===== src/rtl/func_dc_pipe.sv =====
// func_dc_pipe: pipelined decoder-tree evaluator of an N-input truth table.
// Ports: clk/rst; in_valid,in_ready,x -> out_valid,f_out; start,busy,done,ones_count sweep.
module func_dc_pipe #(
  parameter int N = 5,
  parameter logic [(1<<N)-1:0] TRUTH = 32'hF0F0_0FF0
) (
  input  logic         clk,
  input  logic         rst,
  input  logic         in_valid,
  output logic         in_ready,
  input  logic [N-1:0] x,
  input  logic         start,
  output logic         busy,
  output logic         out_valid,
  output logic         f_out,
  output logic [N:0]   ones_count,
  output logic         done
);

  localparam int L = (N + 1) / 2;
  localparam int M = 1 << N;

  typedef enum logic [1:0] {IDLE, SWEEP, DRAIN} state_t;

  state_t         state_q, state_d;
  logic [N-1:0]   cnt_q, cnt_d;
  logic           inject;
  logic           src_vld;
  logic [N-1:0]   src_x;
  logic [M-1:0]   oh_l;
  logic           vld_l, tag_l;
  logic           f_nx;
  logic           last;

  assign busy     = (state_q != IDLE);
  assign in_ready = ~busy & ~rst;
  assign src_vld  = (in_valid & in_ready) | inject;
  assign src_x    = inject ? cnt_q : x;

  for (genvar k = 1; k <= L; k++) begin : g_lvl
    localparam int PB = 2 * k - 2;
    localparam int CB = (2 * k > N) ? N : 2 * k;
    localparam int B  = CB - PB;

    logic [(1<<PB)-1:0] oh_in;
    logic [N-PB-1:0]    rem_in;
    logic               vld_in, tag_in;
    logic [B-1:0]       sel;
    logic [(1<<CB)-1:0] oh_nx, oh;
    logic               vld, tag;

    if (k == 1) begin : g_src
      assign oh_in  = 1'b1;
      assign rem_in = src_x;
      assign vld_in = src_vld;
      assign tag_in = inject;
    end else begin : g_src
      assign oh_in  = g_lvl[k-1].oh;
      assign rem_in = g_lvl[k-1].g_r.rem;
      assign vld_in = g_lvl[k-1].vld;
      assign tag_in = g_lvl[k-1].tag;
    end

    assign sel = rem_in[N-PB-1 -: B];

    // Each parent minterm fans out to 2^B children selected by the next MSBs.
    always_comb begin
      oh_nx = '0;
      for (int j = 0; j < (1 << CB); j++) begin
        oh_nx[j] = oh_in[j >> B] & (sel == B'(j));
      end
    end

    always_ff @(posedge clk) begin
      if (rst) begin
        oh  <= '0;
        vld <= 1'b0;
        tag <= 1'b0;
      end else begin
        oh  <= oh_nx;
        vld <= vld_in;
        tag <= tag_in;
      end
    end

    if (k < L) begin : g_r
      logic [N-CB-1:0] rem;
      always_ff @(posedge clk) begin
        if (rst) rem <= '0;
        else     rem <= rem_in[N-CB-1:0];
      end
    end
  end

  assign oh_l  = g_lvl[L].oh;
  assign vld_l = g_lvl[L].vld;
  assign tag_l = g_lvl[L].tag;
  assign f_nx  = |(oh_l & TRUTH);

  // Sweep vectors leave in ascending order, so the all-ones minterm is the last.
  assign last = (state_q == DRAIN) & vld_l & tag_l & oh_l[M-1];

  always_comb begin
    state_d = state_q;
    cnt_d   = cnt_q;
    inject  = 1'b0;
    unique case (state_q)
      IDLE: begin
        if (start) begin
          state_d = SWEEP;
          cnt_d   = '0;
        end
      end
      SWEEP: begin
        inject = 1'b1;
        cnt_d  = cnt_q + 1'b1;
        if (cnt_q == '1) state_d = DRAIN;
      end
      DRAIN: begin
        if (last) state_d = IDLE;
      end
      default: state_d = IDLE;
    endcase
  end

  always_ff @(posedge clk) begin
    if (rst) begin
      state_q <= IDLE;
      cnt_q   <= '0;
    end else begin
      state_q <= state_d;
      cnt_q   <= cnt_d;
    end
  end

  always_ff @(posedge clk) begin
    if (rst) begin
      out_valid  <= 1'b0;
      f_out      <= 1'b0;
      done       <= 1'b0;
      ones_count <= '0;
    end else begin
      out_valid <= vld_l;
      done      <= last;
      if (vld_l) f_out <= f_nx;
      if (state_q == IDLE && start)
        ones_count <= '0;
      else if (vld_l && tag_l && f_nx)
        ones_count <= ones_count + 1'b1;
    end
  end

endmodule


===== config.mk =====
export PLATFORM = ihp-sg13g2
export DESIGN_NAME = func_dc_pipe
export DESIGN_NICKNAME = d
export VERILOG_FILES = /design/src/rtl/func_dc_pipe.sv
export SDC_FILE = /design/constraint.sdc
export NUM_CORES = 1
export LEC_CHECK = 0
export BUFFER_PORTS_ARGS = -buffer_cell sg13g2_buf_2
export CAP_MARGIN = 0
export CORE_MARGIN = 22
export CORE_UTILIZATION = 47
export DETAILED_ROUTE_END_ITERATION = 10
export PLACE_DENSITY = 0.72
export RECOVER_POWER = 50
export SLEW_MARGIN = 20
export SYNTH_ARGS = -nofsm -noshare
export SYNTH_HDL_FRONTEND = slang
export SYNTH_SLANG_ARGS = --single-unit

===== constraint.sdc =====
create_clock -name clk -period 1.2 [get_ports clk]
set_clock_uncertainty 0.1 [all_clocks]
set_input_delay 0.3 -clock clk [delete_from_list [all_inputs] [get_ports clk]]
set_output_delay 0.3 -clock clk [all_outputs]
set_load 0.05 [all_outputs]

==> results of run 1 <==
-- report_power, final --
group | switching, W | internal [W] | total, W
combinational | 0.0000843 | 0.0000463 | 0.000131
sequential | 0.0000112 | 0.00246 | 0.00247
clock | 0.000355 | 0.000281 | 0.000636
-- per-layer routing --
layer   wire [um]  share of wire [%]
Metal3       1890                 36
Metal5          0                  0
Metal2       3360                 64
Metal4         18               0.34
-- cell type report --
cell class	instances	area (sq um)	share of cell area (%)
clock buffers	9	131	2.72
multi-input cells	130	1280	26.7
clock inverters	2	10.9	0.226
repair buffers	34	303	6.30
inverters	7	39.9	0.830
flip-flops and latches	54	2650	55.1
tie cells	54	392	8.15
-- worst paths after layout --
check	end	from	slack, ns
max	in_ready	state_q[1]	0.06
min	g_lvl[1].g_r.rem[0]	x[0]	0.15
max reg2reg	ones_count[5]	g_lvl[3].oh[7]	0.12
min reg2reg	g_lvl[2].g_r.rem	g_lvl[1].g_r.rem[0]	0.16
-- logic make-up after synthesis --
| family | Yosys count | synth area share (%) |
|---|---|---|
| buf+inv | 13 | 2.48 |
| other cells | 1 | 0.180 |
| mux | 7 | 3.15 |
| flops | 54 | 65.6 |
| simple gates | 99 | 22.7 |
| compound gates | 24 | 5.80 |
-- timing repair --
item                                    in CTS  in global routing
endpoints found under the setup margin       2                  2
pin swaps                                    0                  2
hold endpoints to repair                     0                  0
setup buffers                                0                  3
gates resized for setup                      4                  1
-- critical path: cells and delay by family, from the launching register on --
family                 cells  cell delay (ns)
flip-flops                 1             0.20
buffers and inverters      2             0.15
AND/OR/NAND/NOR            2             0.16
-- cells in the final DEF, fill, tap and decap left out, types with 3 or more instances in the layout --
| cell type | synthesis | layout |
|---|---|---|
| nor2b_1 | 8 | 8 |
| nor2_2 | 1 | 3 |
| mux2_1 | 7 | 7 |
| nor3_1 | 5 | 5 |
| nand3b_1 | 4 | 4 |
| buf_2 | 1 | 18 |
| nand2_1 | 8 | 8 |
| and2_1 | 27 | 27 |
| buf_4 | 0 | 10 |
| nor2_1 | 23 | 21 |
| a21oi_1 | 13 | 13 |
| buf_1 | 4 | 14 |
| tiehi | 1 | 54 |
| nor4_1 | 5 | 5 |
| o21ai_1 | 4 | 4 |
| inv_1 | 7 | 8 |
| nand3_1 | 6 | 6 |
| a22oi_1 | 5 | 5 |
| dfrbpq_1 | 54 | 53 |
-- stage by stage --
stage	util [%]	cells	area (sq um)	TNS, ns	hold slack, ns
2_1_floorplan	-	251	4420	0	0.146
3_3_place_gp	55.5	276	4640	0	0.149
3_5_place_dp	55.5	276	4640	0	0.150
4_1_cts	57.5	287	4800	0	0.135
5_1_grt	57.5	290	4810	-0.0106	0.125
6_report	57.5	290	4810	0	0.150
-- registers in the layout, summed over array words and instances (netlist names) --
signal,count
f_out,1
g_lvl.g_r.rem,4
g_lvl.tag,3
g_lvl.vld,3
ones_count,6
out_valid,1
state_q,2
done,1
g_lvl.oh,28
cnt_q,5
==> out/metrics.csv, run 1 <==
metric;value;unit
grt_util_metal4;0;%
path_class;reg2out;
synth.avg_cell_area;20.4;sq um
cp.arrival;0.74;ns
worstRegToRegCells;5;
drt_pass1_iterations;4;
first_global_vias;1466;
finalPower;0.00324;W
slowest_stage;dfrbpq_2;
drv_fanout;0;
ys_ff_latch;54;
status;complete, no violations;
synth_area_leaders;dfrbpq_1, and2_1, nor2_1;
post-place-ws;0.121;ns
die_h;137;um
wl_per_cell;18.2;um
antenna_left;0;
maxCapViolCount;0;
io_buffers;19;
gp_congestion;0.487;
synth_top_area_share;65.6;%
rows;24;
ir_drop;3.91;mV
grtUsagemetal3;5.83;%
cp.required;0.80;ns
postSynthCellCount;198;
grt_pass1_wl;8690;um
relSlewSlack;88.8;%
crit_top_cell;nor2_2;
synth.largest_area_cell;dfrbpq_1;
core;8360;sq um
crit_path_cell_trace;nor2_2, inv_2, nor2_2, buf_8;
fin_nets;299;
syn_area;4030;sq um
grt_max_degree;9;
clock_path_buffers;2;
synth-seq-area-share;65.6;%
worst-path-max-fanout;3;
slowest_delay;0.20;ns
place_hpwl;4000;um
critPathCaptureType;output port;
drc;0;
start_util;48.2;%
cts_tree;done;
wl;5270;um
cts_hold_buf;0;
final_max_slew_viol_count;0;
avgViaCountPerCell;4.83;
yosysWarningCount;1;
worst_slew_pin_slew;0.280;ns
finalHoldViolations;0;
fillers;456;
cts_made_buffers;9;
hold_path.class;in2reg;
leakagePower;239;nW
dieArea;18700;sq um
die_w;137;um
ys_types;28;
taps;0;
grt.overflow.total;0;
vias;1402;
synth.most_common_cell;dfrbpq_1;
synth-main-ff-cell;dfrbpq_1;
grt_use_total;4.37;%
clock_latency;0.23;ns
worst_slack;0.0617;ns
drt-initial-drc-count;88;
hold-path-cell-count;3;
setup_viol;0;
gr-usage-metal2;12.5;%
num_antenna_cells;0;
synth_commonest_cells;dfrbpq_1, and2_1, nor2_1, a21oi_1;
grt_antenna_before_repair;0;
ioPinCount;20;
period_share;94.9;%
cts-htree-levels;3;
cts_sinks;54;
p_per_area;674;nW/um^2
syn_to_final_growth;19.3;%
layout-drive-gt1-share;13.4;%
fmax;0.878;GHz
finalCriticalPeriod;1.14;ns
cts_root_buffer;buf_4;
critPathLaunchType;flop;
cts.clk_slew.worst_paths;0.05;ns
top_usage_layer;Metal2;
(Power assumes the default switching activity.)
==> run 2, diff against run 1 <==
REMOVE_ABC_BUFFERS = 1   (was unset)
==> run 2 against run 1 <==
Critical path depth unchanged; non-clock buffer count unchanged; total power fell by 0.14%; combinational power about the same; critical endpoint unchanged; largest cell class unchanged; largest power group unchanged.
==> out/metrics.csv, run 2 (synthesis gave the netlist of run 1 again) <==
metric;value;unit
status;complete, no violations;
dr_wl_metal4;49;um
grt_max_degree;9;
die_w;137;um
rows;24;
worst-path-max-fanout;2;
layout_common_cells;dfrbpq_1, tiehi, and2_1;
postLayoutCellArea;4810;sq um
io_buffers;19;
cts_sinks;54;
gp_congestion;0.484;
core;8360;sq um
grt_pass1_wl;8780;um
cts-htree-levels;3;
fin_nets;299;
critPathCaptureType;output port;
finalPower;0.00324;W
p_per_area;673;nW/um^2
relSlewSlack;90.0;%
hold_path.class;in2reg;
hold-path-cell-count;3;
hold_ws;0.144;ns
clock_latency;0.23;ns
wl_metal3;2030;um
setup_viol;0;
finalHoldViolations;0;
largestRegisters;g_lvl.oh x28, ones_count x6, cnt_q x5;
first_global_vias;1516;
num_antenna_cells;0;
cp.required;0.80;ns
cts_hold_buf;0;
period_share;94.7;%
place_hpwl;3930;um
wl;5230;um
largest_reg_flops;28;
final_max_slew_viol_count;0;
drt_pass1_iterations;4;
dieArea;18700;sq um
fmax;0.880;GHz
path_class;reg2out;
drv_fanout;0;
taps;0;
final_util;57.5;%
start_util;48.2;%
wl_per_cell;18.0;um
grt.overflow.total;0;
avgViaCountPerCell;5.01;
syn_to_final_growth;19.4;%
wl_metal2;3150;um
setup_tns;0;ns
maxCapViolCount;0;
clock_path_buffers;2;
grt_use_total;4.43;%
placed_area;4660;sq um
finalCriticalPeriod;1.14;ns
drc;0;
grt_antenna_before_repair;0;
top_register;g_lvl.oh;
cts_tree;done;
drt-initial-drc-count;62;
critPathLaunchType;flop;
cts_root_buffer;buf_4;
leakagePower;242;nW
die_h;137;um
cp.arrival;0.74;ns
cts_setup_buffers;0;
antenna_left;0;
ioPinCount;20;
layout-drive-gt1-share;12.8;%
cts.clk_slew.worst_paths;0.05;ns
cts_made_buffers;9;
worstRegToRegCells;5;
vias;1454;
worst_slew_pin_slew;0.252;ns
ir_drop;3.83;mV
[run 2: power by group]
group          switching (W)  total (W)  internal, W
combinational      0.0000840   0.000132    0.0000477
clock               0.000349   0.000631     0.000281
sequential         0.0000111    0.00248      0.00246
[run 2: cell type report]
cell class	instances	area (sq um)
clock buffers	9	131
clock inverters	2	10.9
fillers	458	3550
inverters	7	38.1
multi-input cells	130	1280
flip-flops and latches	54	2650
tie cells	54	392
repair buffers	34	314
[run 2: critical path, stage by stage, from the launching register on]
cell	delay [ns]
dfrbpq_1	0.20
nor2_2	0.06
inv_1	0.06
nor2_2	0.09
buf_8	0.11
[run 2: what timing repair did]
item | 4_1_cts | 5_1_grt
resized for setup | 3 | 1
endpoints found under the hold margin | 0 | 0
pin swaps | 0 | 1
endpoints found under the setup margin | 1 | 1
[run 2: final timing paths]
kind	end	from	slack, ns
min reg2reg	g_lvl[2].g_r.rem	g_lvl[1].g_r.rem[0]	0.16
max	in_ready	state_q[1]	0.06
max reg2reg	ones_count[5]	g_lvl[3].oh[7]	0.10
min	g_lvl[1].g_r.rem[1]	x[1]	0.14
[run 2: metrics by stage]
step,instances,setup WS (ns)
global placement,278,0.0662
CTS,290,0.0438
finish,290,0.0637
detailed placement,279,-0.0265
floorplan,245,-0.160
global route,290,-0.00506
[run 2: metal layers]
layer,share of wire [%],track usage (%)
Metal4,0.94,0
Metal3,39,6.07
Metal2,60,12.5
Metal5,0,0
==> run 3, diff against run 2 <==
==> constraint.sdc (replaced) <==
create_clock -name clk -period 1.2 [get_ports clk]
set_clock_uncertainty 0.1 [all_clocks]
set_input_delay 0.24 -clock clk [delete_from_list [all_inputs] [get_ports clk]]
set_output_delay 0.24 -clock clk [all_outputs]
set_load 0.05 [all_outputs]
==> run 3 against run 2 <==
Utilization down 0.087 points; count of clock-buffer cells in the layout unchanged; register-to-register slack better by 0.03 ns; total power up 0.15%; sequential cell count unchanged; sequential power about the same; non-clock buffer count down 1; highest routed layer unchanged; sequential share of layout area up 0.12 points; combinational power about the same; design area down 0.15%; first-iteration DRC count up 6.5%; worst setup slack better by 0.020 ns.
==> out/metrics.csv, run 3 (synthesis gave the netlist of run 1 again) <==
metric;value;unit
finalCriticalPeriod;1.12;ns
cts_sinks;54;
core;8360;sq um
period_share;93.0;%
crit_path_cell_trace;nor2_2, inv_1, nor2_2, buf_8;
taps;0;
cts_tree;done;
pwr-share-seq;76.4;%
antenna_left;0;
worst_slack;0.0839;ns
rows;24;
layout_commonest_cell;tiehi;
slowest_delay;0.21;ns
first_global_vias;1438;
path_class;reg2out;
dp.cells;274;
cts-htree-levels;3;
die_w;137;um
top_register;g_lvl.oh;
fmax;0.896;GHz
cts_hold_buf;0;
internal-power;0.00279;W
fin_nets;298;
rsz0062_at_grt;no;
status;complete, no violations;
wl;5210;um
p_sw;0.000449;W
clock_path_buffers;2;
wl_per_cell;18.0;um
largestRegisters;g_lvl.oh x28, ones_count x6, cnt_q x5;
drc;0;
grt_antenna_before_repair;0;
place_hpwl;3930;um
p_per_area;675;nW/um^2
cp.required;0.86;ns
r2r-start;g_lvl[3].oh[9];
layout_common_cells;tiehi, dfrbpq_1, and2_1;
clock_latency;0.23;ns
finalHoldViolations;0;
p_sw_share;13.9;%
cts.clk_slew.worst_paths;0.05;ns
relSlewSlack;88.0;%
drt_pass1_iterations;4;
setup_viol;0;
final_max_slew_viol_count;0;
rrSetupSlack;0.13;ns
drt-initial-drc-count;66;
post-place-ws;0.113;ns
critPathLaunchType;flop;
io_buffers;19;
cts_root_buffer;buf_4;
hold_path.class;in2reg;
cp.arrival;0.78;ns
die_h;137;um
dieArea;18700;sq um
grt_pass1_wl;8520;um
worstRegToRegCells;5;
hold-path-cell-count;3;
start_util;48.2;%
finalPower;0.00324;W
setup_tns;0;ns
leakagePower;238;nW
grt.overflow.total;0;
ir_drop;4.44;mV
worst_slew_pin_slew;0.300;ns
largest_reg_flops;28;
hold_end;g_lvl[1].g_r.rem[0];
syn_to_final_growth;19.2;%
min_from;x[0];
critPathCaptureType;output port;
fin_cells;289;
layout-drive-gt1-share;12.8;%
combPwrFrac;4.0;%
worst-path-max-fanout;6;
num_antenna_cells;0;
ioPinCount;20;
cts_made_buffers;9;
worstReg2RegEnd;ones_count[2];
grt_max_degree;9;
gp_congestion;0.484;
grt_use_total;4.30;%
crit_top_cell;nor2_2;
drv_fanout;0;
vias;1400;
maxCapViolCount;0;
slowest_stage;dfrbpq_2;
p_clk_share;19.6;%
avgViaCountPerCell;4.84;
-- run 3: metal layers --
layer	part of all wire [%]	wire (um)	GRT usage, %
Metal2	62	3230	12.3
Metal4	0.19	10	0
Metal3	38	1970	5.73
Metal5	0	0	0
-- run 3: critical path, delay by kind of cell, from the launching register on --
kind / cells / cell delay [ns]
buffers and inverters: 2 / 0.16
flip-flops: 1 / 0.21
AND/OR/NAND/NOR: 2 / 0.16
-- run 3: through the flow --
step	area, sq um	utilization (%)	hold slack, ns
after global placement	4620	55.2	0.147
final	4800	57.4	0.0759
after detailed placement	4620	55.2	0.149
after CTS	4770	57.0	0.0634
after floorplan	4350	-	0.143
after global routing	4800	57.4	0.0614
-- run 3: final cells by class --
type,count,area (sq um)
clock buffers,9,131
clock inverters,2,10.9
fillers,467,3560
inverters,7,38.1
multi-input cells,130,1280
flip-flops and latches,54,2650
tie cells,54,392
repair buffers,33,305
-- run 3: power by group through the flow --
stage          sequential [W]  clock, W  combinational [W]
3_3_place_gp          0.00251         0           0.000117
3_5_place_dp          0.00251         0           0.000118
5_1_grt               0.00247  0.000725           0.000145
6_report              0.00248  0.000637           0.000129
4_1_cts               0.00248  0.000668           0.000120
2_1_floorplan         0.00251         0          0.0000710
-- run 3: how the worst max path moves through the flow --
stage | to | from | cells after the start
floorplan | g_lvl[1].vld | state_q[0] | 4
global placement | ones_count[4] | g_lvl[3].oh[8] | 5
detailed placement | g_lvl[3].oh[31] | rst | 4
CTS | in_ready | state_q[0] | 4
global route | in_ready | state_q[1] | 4
finish | in_ready | state_q[0] | 4
-- run 3: what timing repair did --
item | CTS | global route
setup endpoints to repair | 1 | 1
pin swaps | 0 | 0
gates cloned | 0 | 0
resized for setup | 3 | 2
setup buffers | 0 | 4
